--- src/rtl/sum_engine_arbiter.sv ---
// Round-robin shares one FP sum engine among workers; tags beats with the worker id and routes results back by tag.
// Issue is one registered stage at 1 beat/cycle; returns are combinational, and a stalled owner stalls the engine.
module sum_engine_arbiter #(
  parameter int NUM_WORKERS     = 4,
  parameter int TID_WIDTH       = 8,
  parameter int MAX_OUTSTANDING = 16
) (
  input  logic                      clock_i,
  input  logic                      reset_ni,
  input  logic [NUM_WORKERS*64-1:0] req_tdata_i,
  input  logic [NUM_WORKERS-1:0]    req_tvalid_i,
  output logic [NUM_WORKERS-1:0]    req_tready_o,
  output logic [NUM_WORKERS*32-1:0] rsp_tdata_o,
  output logic [NUM_WORKERS-1:0]    rsp_tvalid_o,
  input  logic [NUM_WORKERS-1:0]    rsp_tready_i,
  output logic [31:0]               sum_a_tdata_o,
  output logic [31:0]               sum_b_tdata_o,
  output logic [TID_WIDTH-1:0]      sum_tuser_o,
  output logic                      sum_tvalid_o,
  input  logic                      sum_tready_i,
  input  logic [31:0]               res_tdata_i,
  input  logic [TID_WIDTH-1:0]      res_tuser_i,
  input  logic                      res_tvalid_i,
  output logic                      res_tready_o,
  output logic                      busy_o,
  output logic                      error_o
);

  localparam int CW = $clog2(MAX_OUTSTANDING) + 1;
  localparam int PW = (NUM_WORKERS > 1) ? $clog2(NUM_WORKERS) : 1;
  localparam logic [CW-1:0] CRED_MAX = CW'(MAX_OUTSTANDING);

  logic                 r_vld;
  logic [31:0]          r_a;
  logic [31:0]          r_b;
  logic [TID_WIDTH-1:0] r_tuser;
  logic [PW-1:0]        r_ptr;
  logic [CW-1:0]        r_cnt [NUM_WORKERS];
  logic                 r_err;

  logic                   w_load_en;
  logic                   w_gnt_vld;
  logic [PW-1:0]          w_gnt_idx;
  logic [63:0]            w_gnt_dat;
  logic [NUM_WORKERS-1:0] w_elig;
  logic [NUM_WORKERS-1:0] w_res_hs;
  logic                   w_res_in_range;
  logic                   w_any_cred;

  assign w_load_en = ~r_vld | sum_tready_i;

  always_comb begin
    w_any_cred = 1'b0;
    for (int k = 0; k < NUM_WORKERS; k++) begin
      w_elig[k]  = req_tvalid_i[k] && (r_cnt[k] < CRED_MAX);
      w_any_cred = w_any_cred | (r_cnt[k] != '0);
    end
  end

  // Scan from the pointer, wrapping once, and take the first eligible worker.
  always_comb begin
    int idx;
    idx       = 0;
    w_gnt_vld = 1'b0;
    w_gnt_idx = '0;
    w_gnt_dat = '0;
    for (int i = 0; i < NUM_WORKERS; i++) begin
      idx = int'(r_ptr) + i;
      if (idx >= NUM_WORKERS) idx = idx - NUM_WORKERS;
      if (!w_gnt_vld && w_elig[idx]) begin
        w_gnt_vld = 1'b1;
        w_gnt_idx = PW'(idx);
        w_gnt_dat = req_tdata_i[idx*64 +: 64];
      end
    end
  end

  always_comb begin
    for (int k = 0; k < NUM_WORKERS; k++)
      req_tready_o[k] = reset_ni && w_load_en && w_gnt_vld && (w_gnt_idx == PW'(k));
  end

  // Tags outside the worker range are swallowed so the engine never wedges on them.
  always_comb begin
    rsp_tvalid_o   = '0;
    res_tready_o   = 1'b1;
    w_res_in_range = 1'b0;
    for (int k = 0; k < NUM_WORKERS; k++) begin
      if (res_tuser_i == TID_WIDTH'(k)) begin
        w_res_in_range  = 1'b1;
        rsp_tvalid_o[k] = res_tvalid_i;
        res_tready_o    = rsp_tready_i[k];
      end
    end
  end

  assign w_res_hs    = rsp_tvalid_o & rsp_tready_i;
  assign rsp_tdata_o = {NUM_WORKERS{res_tdata_i}};

  always_ff @(posedge clock_i) begin
    if (!reset_ni) begin
      r_vld   <= 1'b0;
      r_a     <= '0;
      r_b     <= '0;
      r_tuser <= '0;
      r_ptr   <= '0;
      r_err   <= 1'b0;
      for (int k = 0; k < NUM_WORKERS; k++) r_cnt[k] <= '0;
    end else begin
      if (w_load_en) begin
        if (w_gnt_vld) begin
          r_vld   <= 1'b1;
          r_a     <= w_gnt_dat[63:32];
          r_b     <= w_gnt_dat[31:0];
          r_tuser <= TID_WIDTH'(w_gnt_idx);
          r_ptr   <= (w_gnt_idx == PW'(NUM_WORKERS - 1)) ? '0 : w_gnt_idx + 1'b1;
        end else begin
          r_vld <= 1'b0;
        end
      end
      for (int k = 0; k < NUM_WORKERS; k++) begin
        case ({req_tready_o[k], w_res_hs[k]})
          2'b10:   r_cnt[k] <= r_cnt[k] + 1'b1;
          2'b01:   if (r_cnt[k] != '0) r_cnt[k] <= r_cnt[k] - 1'b1;
          default: ;
        endcase
        if (w_res_hs[k] && (r_cnt[k] == '0)) r_err <= 1'b1;
      end
      if (res_tvalid_i && !w_res_in_range) r_err <= 1'b1;
    end
  end

  assign sum_tvalid_o  = r_vld;
  assign sum_a_tdata_o = r_a;
  assign sum_b_tdata_o = r_b;
  assign sum_tuser_o   = r_tuser;
  assign busy_o        = r_vld | w_any_cred;
  assign error_o       = r_err;

endmodule

--- config.mk ---
export PLATFORM = asap7
export DESIGN_NAME = sum_engine_arbiter
export DESIGN_NICKNAME = d
export VERILOG_FILES = /design/src/rtl/sum_engine_arbiter.sv
export SDC_FILE = /design/constraint.sdc
export NUM_CORES = 1
export LEC_CHECK = 0
export BUFFER_PORTS_ARGS = -buffer_cell BUFx2_ASAP7_75t_R
export CORE_ASPECT_RATIO = 1.5
export CORE_UTILIZATION = 35
export CORNER = BC
export DETAILED_ROUTE_END_ITERATION = 10
export PLACE_DENSITY = 0.66
export SLEW_MARGIN = 20
export SYNTH_ARGS = -nofsm -noshare
export SYNTH_HDL_FRONTEND = slang
export SYNTH_SLANG_ARGS = --single-unit
export TNS_END_PERCENT = 5
--- constraint.sdc ---
# times in ps, capacitances in fF
create_clock -name clock_i -period 660 [get_ports clock_i]
set_input_delay 33 -clock clock_i [delete_from_list [all_inputs] [get_ports clock_i]]
set_output_delay 33 -clock clock_i [all_outputs]
set_load 5 [all_outputs]
# == Yosys cells after proc, flatten, opt, wreduce, memory -nomap -nowiden ==
# Memories as Yosys holds them, arrays and structs flattened.
# Cells that the tools add are included.
# op_classes
addsub,16
reduce_logical,34
eq_ne,14
n_mux,84
bitwise,15
order_cmp,12
shift,4
# ops
op,n
variable part select 256 x 32 -> 64 bit,4
two-way mux 64 bit,4
< comparator 32 x 4 -> 1 bit (second input constant),4
two-way mux 32 bit,4
two-way mux 1 bit,59
two-way mux 5 bit,8
nonzero test 5 bit,5
adder 5 x 1 -> 5 bit (second input constant),4
logical NOT 5 bit,4
< comparator 5 bit (second input constant),4
subtractor 5 x 1 -> 5 bit (second input constant),4
logical AND 1 bit,18
equality test 8 x 2 -> 1 bit (second input constant),2
bitwise OR 1 bit,13
equality test 2 bit (second input constant),6
subtractor 3 x 3 -> 4 bit (second input constant),3
equality test 2 x 1 -> 1 bit (second input constant),5
two-way mux 2 bit,5
>= comparator 3 bit (second input constant),3
binary-select mux 1 bit (select 2 bit),4
equality test 8 x 1 -> 1 bit (second input constant),1
logical NOT 8 bit,1
adder 2 x 2 -> 3 bit (second input constant),2
AND 4 bit,1
other kinds (8),11
# word_totals
inputBits,308
out_inout_bits,212
n_memories,1
ram_bits,20
ff_bits,70
word_cells,186
# mem_list
name,words,width,read_ports,rd_ports_with_merged_regs,write_ports,line_no,source
r_cnt,4,5,4,0,4,38,logic [CW-1:0] r_cnt [NUM_WORKERS];

# == Longest topological paths before layout ==
# Gate-level depths: netlist (run 1).
# An unclocked memory read counts as a cell.
# depth
ltp_word,24
mapped_depth,14
ltp_nobuf,13

# == Least setup slack after synthesis (run 1) ==
# No wires, ideal clock.
# synth_timing
path_kind,register -> register
start,register r_ptr[0]
end,memory r_cnt[0][3] (netlist bit)
required_time_ps,651.0
arrival_time_ps,317.9
n_path_buf,1
period_less_slack_ps,326.9
path_slack_ps,333.1
stages_incl_launch_ff,14
cell_sequence,DFFHQNx1 -> BUFx6f -> AO221x1 -> AOI21x1 -> OAI21x1 -> INVx1 -> FAx1 -> INVx1 -> FAx1 -> AND5x1 -> INVx1 -> OA21x2 -> AND3x1 -> OR3x1
# synth_rtl
item,line_no,source
"start, declared",37,logic [PW-1:0] r_ptr;
"start signal, assigned",116,r_ptr <= (w_gnt_idx == PW'(NUM_WORKERS - 1)) ? '0 : w_gnt_idx + 1'b1;
"end, declared",38,

# == Worst setup path in the final report (run 1) ==
# layout_timing
start,register r_ptr[0]
end,register r_b[4] (netlist: sum_b_tdata_o[4])
# layout_between
elab_chain_cells,16
elab_cells_between_ends,46
# layout_rtl
item,line_no,source
branches (longest 16 deep; another with subtractor 3 x 3 -> 4 bit),-,
"end signal, assigned",114,r_b <= w_gnt_dat[31:0];
"end, declared",35,logic [31:0] r_b;
# Parallel ways; which one is timed is not known. The select of a mux whose other input is x is not followed.
# A chain may end at the register's enable or synchronous reset.

==> metrics.md, run 1 <==
| Metric | Value |
|---|---|
| H-tree depth | `3` |
| Hold path start | `sum_tready_i` |
| Area grow syn2layout | `9.24%` |
| Layout Cell Area excl Fill | `191 sq um` |
| Period Utilization, post-route | `a little over two thirds` |
| Final Max Tran Viols | `0` |
| Core Area | `496 sq um` |
| Share of post-route cells with drive strength above 1 | `51.7%` |
| Setup ws final | `196 ps` |
| Net count, final | `about 2.2k` |
| Worst R2R Setup Slack | `196 ps` |
| Die X | `20.3 microns` |
| Die area | `around 600 sq um` |
| Hold endpoint | `sum_tvalid_o` |
| Worst Path Class, Setup | `flop to flop` |
| Crit Path Max Fanout | `a little under 90` |
| Max clock buf depth | `2` |
| ANT nets after route | `0` |
| FFs w/ async S/R, synth | `0%` |
| Skew-Pair Late Insertion Delay | `around 46 ps` |
| Hold Path Depth | `3` |
| Status | `completed` |
| Startpoint types | `flop` |
| Die height | `29.4 microns` |
| WP data required | `704 ps` |
| Clock Skews | `3.07 ps` |
| TritonCTS buffer count | `9` |
| Initial drt markers | `433` |
| Hpwl dp | `3630 microns` |
| CP Capture Type | `flop` |
| Global-route wire length before repair | `between 7000 and 8000 microns` |
| Clk pin slew, worst setup/hold paths | `17 ps` |
| Wl on M2 | `1760 microns` |
| Remaining global-route overflow | `0` |
| Setup WS pre-CTS | `203 ps` |
| Rel. slew slack | `between 30% and 40%` |
| Wire length per cell | `about 2.4 microns` |
| Yosys reg bits | `90` |
| DR WL M3 | `2400 microns` |
| TNS Setup | `0 ps` |
| Vias | `15.9k` |
| CTS tree | `built` |
| Antenna cells | `0` |
| Register area | `between 20 and 30 sq um` |
| Worst Tran Pin Value | `192 ps` |
| Final hold viol count | `0` |
| Top_reg_cell synth | `DFFHQNx1` |
| Top-area cell type share of the netlist area | `16.8%` |
| # fillers | `roughly 2.6k` |
| Avg Inst Size Synth | `about 0.1 sq um` |
| Via/cell ratio | `roughly 7.7` |
| Number of distinct library cells after synthesis | `41` |
| Post-CTS Setup Inserts | `0` |
| Root Driver | `BUFx8` |
| DRC Markers | `0` |
| Power Dens Cells | `6080 nW/um^2` |
| Synthesized area | `approximately 180 sq um` |
| Post-DP Area | `187 sq um` |
| Standby leakage power | `130 nW` |
| Power Total | `around 0.0012 W` |
| Largest net degree at the start of global routing | `135` |
| I/O pin total | `520` |
| CTS sink count | `90` |
| CTS resizes | `0` |
| RSZ-0062 raised after global routing | `no` |
| M4 WL | `approximately 600 microns` |
| Post-synthesis sequential area ratio | `15.0%` |
| YS warnings | `1` |
| Post-layout util | `38.6%` |
| Total track usage | `9.85%` |
| Port Buffers | `about 350` |
| DR pass1 iterations | `4` |
| Hold_buf cts | `0` |
| R2r endpoint | `sum_b_tdata_o[4]` |
| Overall routed net length | `~5000 microns` |
| Min cycle time layout | `464 ps` |
| Initial Utilization | `35.3%` |
| Fmax | `2150 MHz` |
| Multi-input logic area | `120 sq um` |
| Endpoints failing setup | `0` |
| Final GP Congestion | `0.569` |
| Yosys top cell by area | `AND2x2` |
| Synth top area cells | `AND2x2, DFFHQNx1, AO21x1` |
| # Max-Cap Violations | `0` |
| Num rows | `101` |
| FF-to-FF path depth | `9` |
| Post-Syn Instances | `roughly 1.7k` |
| Reg2reg start | `r_ptr[0]` |
| Vias in the first global route | `14.8k` |
| VDD IR max | `0.00196 V` |
| Hold Crit Class | `primary input to flop` |
| WP data arrival | `508 ps` |
[worst max path at each step]
stage                     startpoint          endpoint  slack (ps)  depth (start not counted)
after floorplan             r_ptr[0]       r_cnt[0][3]         333                         13
after global placement      r_ptr[1]       r_cnt[0][3]         211                         13
after detailed placement    r_ptr[1]       r_cnt[0][3]         203                         13
after CTS                   r_ptr[1]       r_cnt[0][3]         203                         13
after global routing        r_ptr[1]       r_cnt[0][3]         178                         13
final                       r_ptr[0]  sum_b_tdata_o[4]         196                          9
[report_power, final]
| group | switching, W | total, W | internal [W] |
|---|---|---|---|
| sequential | 0.0000239 | 0.000274 | 0.000251 |
| clock | 0.0000959 | 0.000205 | 0.000109 |
| combinational | 0.000337 | 0.000685 | 0.000348 |
[cells by family after synthesis]
| logic type | synth area share (%) |
|---|---|
| other | 0.0250 |
| xor gates and xnor gates | 0.0915 |
| AOI/OAI and AO/OA | 38.3 |
| and+or+nand+nor | 29.2 |
| DFF | 15.0 |
| adders and majority gates | 0.699 |
| buffers and inverters | 16.6 |
[placed cells by master, fill, tap and decap left out, types with 19 or more instances in the layout]
cell and n:
AND2x2 336, AND3x1 21, AND4x1 19, AO21x1 263
AO221x1 32, AO22x1 35, AOI21x1 71, BUFx2 353
DFFHQNx1 88, INVx1 169, NAND2x1 54, NOR2x1 39
OA211x2 144, OA21x2 67, OR3x1 21, OR4x1 43
[final cells by class]
class	instances	share of cell area (%)
timing repair buffer	368	14.6
clock buffer	11	1.28
inverter	172	3.99
multi-input combinational	1205	62.6
sequential	90	13.7
tap	202	3.08
tie	6	0.137
clock inverter	5	0.624
[registers in the layout (all words and copies together) (netlist names)]
register       cells
sum_tuser_o        2
sum_a_tdata_o     32
r_cnt             20
error_o            1
sum_b_tdata_o     32
r_ptr              2
sum_tvalid_o       1
[layer usage]
metal | up-vias | track usage (%) | share of wire (%)
M1 | 6090 | - | -
M2 | 8350 | 20.6 | 35
M3 | 1127 | 20.5 | 48
M4 | 321 | 3.15 | 12
M5 | 16 | 3.61 | 5.1
M6 | 0 | 0.0210 | 0.020
M7 | - | 0 | 0
[worst max-delay path, cell delays in order, from the launching register on]
cell and delay, ps:
DFFHQNx3 95, INVx6 61, BUFx6f 40, BUFx16f 33, AOI21x1 26, AND2x2 20
INVx1 6, OA211x2 25, OR4x1 25, OA211x2 26
[synthesized netlist by cell type, types with 5 or more instances]
library cell and n:
OR4x1 43, OR3x1 21, AND2x2 336, INVx1 169, AO221x1 32, DFFHQNx1 90
BUFx4f 5, NOR2x1 39, OA211x2 144, NAND2x1 54, OA21x2 67, AOI21x1 71
AO22x1 35, BUFx6f 10, FAx1 6, AND3x1 21, BUFx3 15, OR2x2 10
AND4x1 19, OAI21x1 8, BUFx2 250, AND5x1 11, AO21x1 264
[through the flow]
stage               cells  hold slack (ps)
floorplan            1753             41.9
global placement     2039             43.7
detailed placement   2041             44.3
CTS                  2057             11.8
global route         2059             12.9
finish               2059             15.2
No activity file was read; power rests on OpenSTA's default activity.
==> run 2, diff against run 1 <==
==> constraint.sdc (replaced) <==
# times in ps, capacitances in fF
create_clock -name clock_i -period 440 [get_ports clock_i]
set_input_delay 22 -clock clock_i [delete_from_list [all_inputs] [get_ports clock_i]]
set_output_delay 22 -clock clock_i [all_outputs]
set_load 5 [all_outputs]
==> run 2 against run 1 <==
Against the previous run:
- the flow now finishes with violations (slew limit)
- core utilization shrank 0.11 points
- non-clock buffer count grew 4
- fmax grew 24%
- count of clock-buffer cells in the layout grew 1
- die area is the same
- total power grew 48%
==> metrics.md, run 2 (synthesis gave the netlist of run 1 again) <==
| Metric | Value |
|---|---|
| Status | `finished with violations` |
| Failing checks | `slew limit` |
| Clk pin slew, worst setup/hold paths | `15 ps (-2 ps)` |
| WP data arrival | `419 ps (-89 ps)` |
| Hpwl dp | `3640 microns (+0.35%)` |
| Most frequent cells in the layout | `BUFx2, AND2x2, AO21x1` |
| Die X | `20.3 microns (unchanged)` |
| Root Driver | `BUFx8` |
| Vias in the first global route | `14.9k (+0.62%)` |
| Global-route wire length before repair | `7580 microns (+0.42%)` |
| Switching Fraction | `39.0% (-0.21 points)` |
| VDD IR max | `0.00346 V (+77%)` |
| Placed cell count | `2046 (+0.24%)` |
| Wl on M2 | `1720 microns (-2.5%)` |
| Initial drt markers | `370 (-15%)` |
| Power Dens Cells | `9040 nW/um^2 (+49%)` |
| Worst R2R Setup Slack | `65 ps (-131 ps)` |
| Min cycle time layout | `375 ps (-89.1 ps)` |
| Flop pwr share | `23.1% (-0.5 points)` |
| Clk network pwr share | `16.3% (-1.3 points)` |
| Post-CTS Setup Inserts | `0 (unchanged)` |
| H-tree depth | `3 (unchanged)` |
| Die height | `29.4 microns (unchanged)` |
| Max clock buf depth | `2 (unchanged)` |
| Gate power share | `60.7% (+1.9 points)` |
| Commonest non-fill, non-tap cell in the layout | `BUFx2` |
| Skew-Pair Late Insertion Delay | `45 ps (about the same)` |
| Final hold viol count | `0 (unchanged)` |
| TNS Setup | `0 ps (unchanged)` |
| Hold Path Depth | `3 (unchanged)` |
| Switch Pwr | `0.000673 W (+47%)` |
| Initial Utilization | `35.3% (unchanged)` |
| Wire length per cell | `2.44 microns (-0.24%)` |
| ANT nets after route | `0 (unchanged)` |
| Final GP Congestion | `0.561 (-1.5%)` |
| Worst Tran Pin Value | `337 ps (+145 ps)` |
| TritonCTS buffer count | `9 (unchanged)` |
| I/O pin total | `520 (unchanged)` |
| Crit Path Max Fanout | `132 (+50%)` |
| Core Area | `496 sq um (unchanged)` |
| CTS tree | `built` |
| Reg2reg start | `r_ptr[0]` |
| Num rows | `101 (unchanged)` |
| Antenna cells | `0 (unchanged)` |
| DR pass1 iterations | `4 (unchanged)` |
| Period Utilization, post-route | `85.3% (+15 points)` |
| Via/cell ratio | `7.70 (-0.32%)` |
| CTS sink count | `90 (unchanged)` |
| Share of post-route cells with drive strength above 1 | `51.8% (+0.078 points)` |
| Layout Cells excl Fill | `2062 (+0.15%)` |
| DRC Markers | `0 (unchanged)` |
| Worst Path Class, Setup | `flop to flop` |
| Area grow syn2layout | `8.93%` |
| Clock Skews | `3.06 ps (-0.00656 ps)` |
| Overall routed net length | `5020 microns (about the same)` |
| M4 WL | `625 microns (+4.3%)` |
| Hold Crit Class | `primary input to flop` |
| Total track usage | `9.90% (+0.046 points)` |
| WHS | `3.44 ps (-11.8 ps)` |
| Fmax | `2670 MHz (+24%)` |
| Hold path start | `sum_tready_i` |
| Hold_buf cts | `0 (unchanged)` |
| Vias | `15.9k (-0.18%)` |
| Net count, final | `2170 (+0.18%)` |
| Startpoint types | `flop` |
| WP data required | `484 ps (-220 ps)` |
| Remaining global-route overflow | `0 (unchanged)` |
| Final Max Tran Viols | `37 (+37)` |
| DR WL M3 | `2440 microns (+1.4%)` |
| Port Buffers | `353 (unchanged)` |
| Largest net degree at the start of global routing | `133 (-1.5%)` |
| Hold endpoint | `sum_tvalid_o` |
| CP Capture Type | `flop` |
| Die area | `596 sq um (unchanged)` |
| Standby leakage power | `130 nW (about the same)` |
| # Max-Cap Violations | `0 (unchanged)` |
| FF-to-FF path depth | `8 (-1)` |
| Rel. slew slack | `-5.25% (-45 points)` |
| RSZ-0062 raised after global routing | `no` |
| CTS resizes | `0 (unchanged)` |
| Endpoints failing setup | `0 (unchanged)` |
| Internal Power | `0.00105 W (+49%)` |
| R2r endpoint | `sum_b_tdata_o[8]` |
run 2: cell types whose count changed in the layout (fill, tap and decap cells not counted):
cell,before,now
CKINVDCx6p67,2,0
BUFx3,8,10
BUFx6f,4,8
INVx5,1,2
BUFx16f,2,1
BUFx24,2,1
BUFx4f,0,1
INVx3,2,1
run 2: worst max-delay path by stage:
stage / from / endpoint / slack, ps / depth (start not counted)
after floorplan: r_ptr[0] / r_cnt[0][3] / 113 / 13
after global placement: r_ptr[1] / r_cnt[0][3] / 82 / 13
after detailed placement: r_ptr[1] / r_cnt[0][3] / 81 / 13
after CTS: r_ptr[1] / r_cnt[0][3] / 83 / 13
after global routing: r_ptr[1] / r_cnt[1][3] / 72 / 12
final: r_ptr[0] / sum_b_tdata_o[8] / 65 / 8
run 2: power by group through the flow:
stage	combinational (W)	sequential, W	clock, W
finish	0.00105	0.000398	0.000281
global route	0.00109	0.000400	0.000295
CTS	0.00104	0.000398	0.000286
detailed placement	0.00104	0.000408	0
global placement	0.00102	0.000408	0
floorplan	0.000945	0.000400	0
run 2: metal layers:
metal  part of all wire, %  track usage [%]
M3                      49             20.9
M7                       0                0
M6                   0.020           0.0210
M4                      12             3.54
M2                      34             20.4
M5                     4.7             3.27
run 2: area by class of cell:
class,count,area [sq um]
tie cells,6,0.262
repair buffers,372,28.1
multi-input cells,1205,120
clock buffers,12,2.36
inverters,172,7.64
well taps,202,5.89
clock inverters,3,0.525
flip-flops and latches,90,26.3
fillers,2559,305
run 2: worst max-delay path, cell delays in order (launching register included):
cell and delay [ps]:
DFFHQNx3 71, BUFx6f 28, AND2x2 60, AOI21x1 14, AND2x2 19, INVx1 5, OA211x2 24, OR4x1 24
OA211x2 26
run 2: stage by stage:
stage | power [W] | instance area, sq um | setup slack, ps | utilization, %
floorplan | 0.00134 | 175 | 113 | -
global placement | 0.00143 | 188 | 81.7 | 37.8
detailed placement | 0.00144 | 188 | 81.1 | 37.8
CTS | 0.00172 | 191 | 83.3 | 38.4
global route | 0.00178 | 191 | 71.8 | 38.5
finish | 0.00173 | 191 | 64.8 | 38.5
==> run 3, diff against run 2 <==
--- a/config.mk
+++ b/config.mk
@@ -5,12 +5,13 @@
 export SDC_FILE = /design/constraint.sdc
 export NUM_CORES = 1
 export LEC_CHECK = 0
+export ABC_AREA = 1
 export BUFFER_PORTS_ARGS = -buffer_cell BUFx2_ASAP7_75t_R
 export CORE_ASPECT_RATIO = 1.5
 export CORE_UTILIZATION = 35
 export CORNER = BC
 export DETAILED_ROUTE_END_ITERATION = 10
-export PLACE_DENSITY = 0.66
+export PLACE_DENSITY = 0.65
 export SLEW_MARGIN = 20
 export SYNTH_ARGS = -nofsm -noshare
 export SYNTH_HDL_FRONTEND = slang
==> run 3 against run 2 <==
Against the previous run:
- the flow now finishes without violations
- combinational power rose to 3.3 times the previous value
- total power rose by 150%
- register-to-register slack got worse by 45 ps
- critical path type unchanged
- critical endpoint is now r_cnt[1][3]
- largest cell class unchanged
- largest power group unchanged
- highest routed layer unchanged
==> metrics.md, run 3 <==
| Metric | Value |
|---|---|
| Top-area cell type share of the netlist area | `16.3% (-0.49 points)` |
| Synthesized area | `187 sq um (+7.0%)` |
| Top_reg_cell synth | `DFFHQNx1` |
| Hold path start | `sum_tready_i` |
| Rel. slew slack | `8.21% (+13 points)` |
| Final hold viol count | `0 (unchanged)` |
| YS warnings | `1 (unchanged)` |
| Hpwl dp | `3830 microns (+5.0%)` |
| VDD IR max | `0.00989 V (+190%)` |
| Total track usage | `9.60% (-0.30 points)` |
| Vias | `16.0k (+0.86%)` |
| Yosys top cell by area | `AND2x2` |
| DRC Markers | `0 (unchanged)` |
| FF-to-FF path depth | `15 (+7)` |
| Number of distinct library cells after synthesis | `34 (-17%)` |
| TritonCTS buffer count | `9 (unchanged)` |
| Placed cell count | `2191 (+7.1%)` |
| Root Driver | `BUFx8` |
| Status | `completed` |
| Commonest non-fill, non-tap cell in the layout | `BUFx2` |
| Hold Path Depth | `4 (+1)` |
| H-tree depth | `3 (unchanged)` |
| Power Dens Cells | `20700 nW/um^2 (+130%)` |
| Num rows | `104 (+3.0%)` |
| I/O pin total | `520 (unchanged)` |
| GR Util M3 | `20.0% (-0.86 points)` |
| Final Max Tran Viols | `0 (-100%)` |
| Post-CTS Setup Inserts | `0 (unchanged)` |
| ANT nets after route | `0 (unchanged)` |
| GR Util M2 | `20.0% (-0.39 points)` |
| Avg Inst Size Synth | `0.100 sq um (-0.28%)` |
| Post-synthesis sequential area ratio | `14.0% (-0.97 points)` |
| Startpoint types | `flop` |
| Synth top area cells | `AND2x2, DFFHQNx1, AO21x1` |
| Max clock buf depth | `2 (unchanged)` |
| Final GP Congestion | `0.560 (about the same)` |
| Worst R2R Setup Slack | `20 ps (-45 ps)` |
| Die X | `20.9 microns (+3.1%)` |
| Reg2reg start | `r_ptr[0]` |
| Clk pin slew, worst setup/hold paths | `16 ps (about the same)` |
| Overall routed net length | `5120 microns (+2.0%)` |
| FFs w/ async S/R, synth | `0% (unchanged)` |
| Die area | `634 sq um (+6.4%)` |
| Largest net degree at the start of global routing | `154 (+16%)` |
| Period Utilization, post-route | `95.5% (+10 points)` |
| Vias in the first global route | `15.4k (+3.5%)` |
| Layout Cells excl Fill | `2211 (+7.2%)` |
| Share of post-route cells with drive strength above 1 | `47.3% (-4.4 points)` |
| Initial drt markers | `292 (-21%)` |
| Skew-Pair Late Insertion Delay | `46 ps (about the same)` |
| Remaining global-route overflow | `0 (unchanged)` |
| R2r endpoint | `r_cnt[1][3]` |
| WP data required | `473 ps (-12 ps)` |
| Worst Path Class, Setup | `flop to flop` |
| Standby leakage power | `133 nW (+2.3%)` |
| Worst Tran Pin Value | `294 ps (-43.1 ps)` |
| RSZ-0062 raised after global routing | `no` |
| Endpoints failing setup | `0 (unchanged)` |
| Via/cell ratio | `7.24 (-5.9%)` |
| WHS | `11.6 ps (+8.15 ps)` |
| Post-Syn Instances | `1875 (+7.3%)` |
| Area grow syn2layout | `10.3%` |
| Core Area | `529 sq um (+6.6%)` |
| CP Capture Type | `flop` |
| Hold endpoint | `sum_tvalid_o` |
| CTS tree | `built` |
| Global-route wire length before repair | `7860 microns (+3.7%)` |
| Fmax | `2380 MHz (-11%)` |
| Most numerous cell in the Yosys netlist | `AND2x2` |
| TNS Setup | `0 ps (unchanged)` |
| GR Util M4 | `2.82% (-0.72 points)` |
| Net count, final | `2312 (+6.5%)` |
| Port Buffers | `353 (unchanged)` |
| Hold Crit Class | `primary input to flop` |
| Crit. Startpoint | `r_ptr[0]` |
| # Max-Cap Violations | `0 (unchanged)` |
| Min cycle time layout | `420 ps (+44.9 ps)` |
| Most frequent cells in the layout | `BUFx2, AND2x2, AO21x1` |
| Yosys reg bits | `90 (unchanged)` |
| Antenna cells | `0 (unchanged)` |
| Initial Utilization | `35.4% (+0.11 points)` |
| Crit Path Max Fanout | `13 (-90%)` |
| Gr busiest metal | `M3` |
| CTS sink count | `90 (unchanged)` |
| Wire length per cell | `2.32 microns (-4.9%)` |
| WP data arrival | `453 ps (+33 ps)` |
| Die height | `30.3 microns (+3.2%)` |
| DR pass1 iterations | `4 (unchanged)` |
| Top cells by count, synth | `AND2x2, AO21x1, BUFx2` |
| Clock Skews | `4.65 ps (+1.59 ps)` |
run 3: changes by cell type after synthesis, sizes merged, moves of 32 or more:
cell | before | now
NOR2 | 39 | 205
OA211 | 144 | 3
OA21 | 67 | 163
OAI21 | 8 | 72
OR4 | 43 | 5
AO22 | 35 | 0
INV | 172 | 138
AO221 | 32 | 64
run 3: stage by stage:
stage | worst slack, ps | util (%) | area (sq um) | total power [W]
2_1_floorplan | 65.3 | - | 188 | 0.00362
3_3_place_gp | 27.2 | 38.2 | 202 | 0.00395
3_5_place_dp | 19.3 | 38.2 | 202 | 0.00398
4_1_cts | 21.7 | 38.9 | 206 | 0.00427
5_1_grt | 2.35 | 39.1 | 207 | 0.00445
6_report | 19.9 | 39.1 | 207 | 0.00428
run 3: how the worst max path moves through the flow:
stage / to / slack (ps) / cells after the start
3_5_place_dp: r_cnt[1][3] / 19 / 15
3_3_place_gp: r_cnt[1][3] / 27 / 15
2_1_floorplan: r_cnt[0][3] / 65 / 15
4_1_cts: r_cnt[1][3] / 22 / 15
5_1_grt: r_cnt[1][3] / 2 / 15
6_report: r_cnt[1][3] / 20 / 15
run 3: cells by family (layout without fill, tap and decap cells):
kind of cell,Yosys count,count (layout),synth area share [%]
compound gates,693,693,38.4
xor+xnor,10,10,0.856
fa+ha+maj,6,6,0.653
buf+inv,413,536,14.0
flops,90,90,14.0
other cells,1,6,0.0233
simple gates,662,662,32.0
run 3: cell type report:
cell class	instances	area [sq um]
fillers	2700	322
flip-flops and latches	90	26.3
tie cells	6	0.262
clock buffers	10	2.01
clock inverters	6	1.37
multi-input cells	1371	135
inverters	138	6.20
well taps	208	6.07
repair buffers	382	29.6
run 3: what timing repair did:
item	4_1_cts	5_1_grt
hold buffers	1	0
hold endpoints to repair	1	0
setup endpoints to repair	0	0
gates resized for setup	0	0
run 3: per-layer routing:
metal,wire (microns),share of wire (%)
M2,1810,35
M3,2490,49
M4,523,10
M5,290,5.7
M6,1,0.020
M7,0,0
run 3: worst max-delay path, cell delays in order, from the launching register on:
cell and delay [ps]:
DFFHQNx3 74, XOR2x2 46, OAI21x1 19, NAND2x2 24
NAND2x2 15, OAI21x1 14, NOR2x1 27, NAND2x1 34
OAI21x1 24, FAx1 24, INVx1 20, FAx1 23
XNOR2x2 28, AND2x2 16, AOI21x1 8, OAI21x1 7
run 3: power breakdown:
group          internal [W]  switching [W]  leakage (nW)  total [W]
Combinational       0.00159        0.00186           116    0.00345
Sequential         0.000494      0.0000495          14.6   0.000543
Clock              0.000138       0.000151          2.49   0.000289
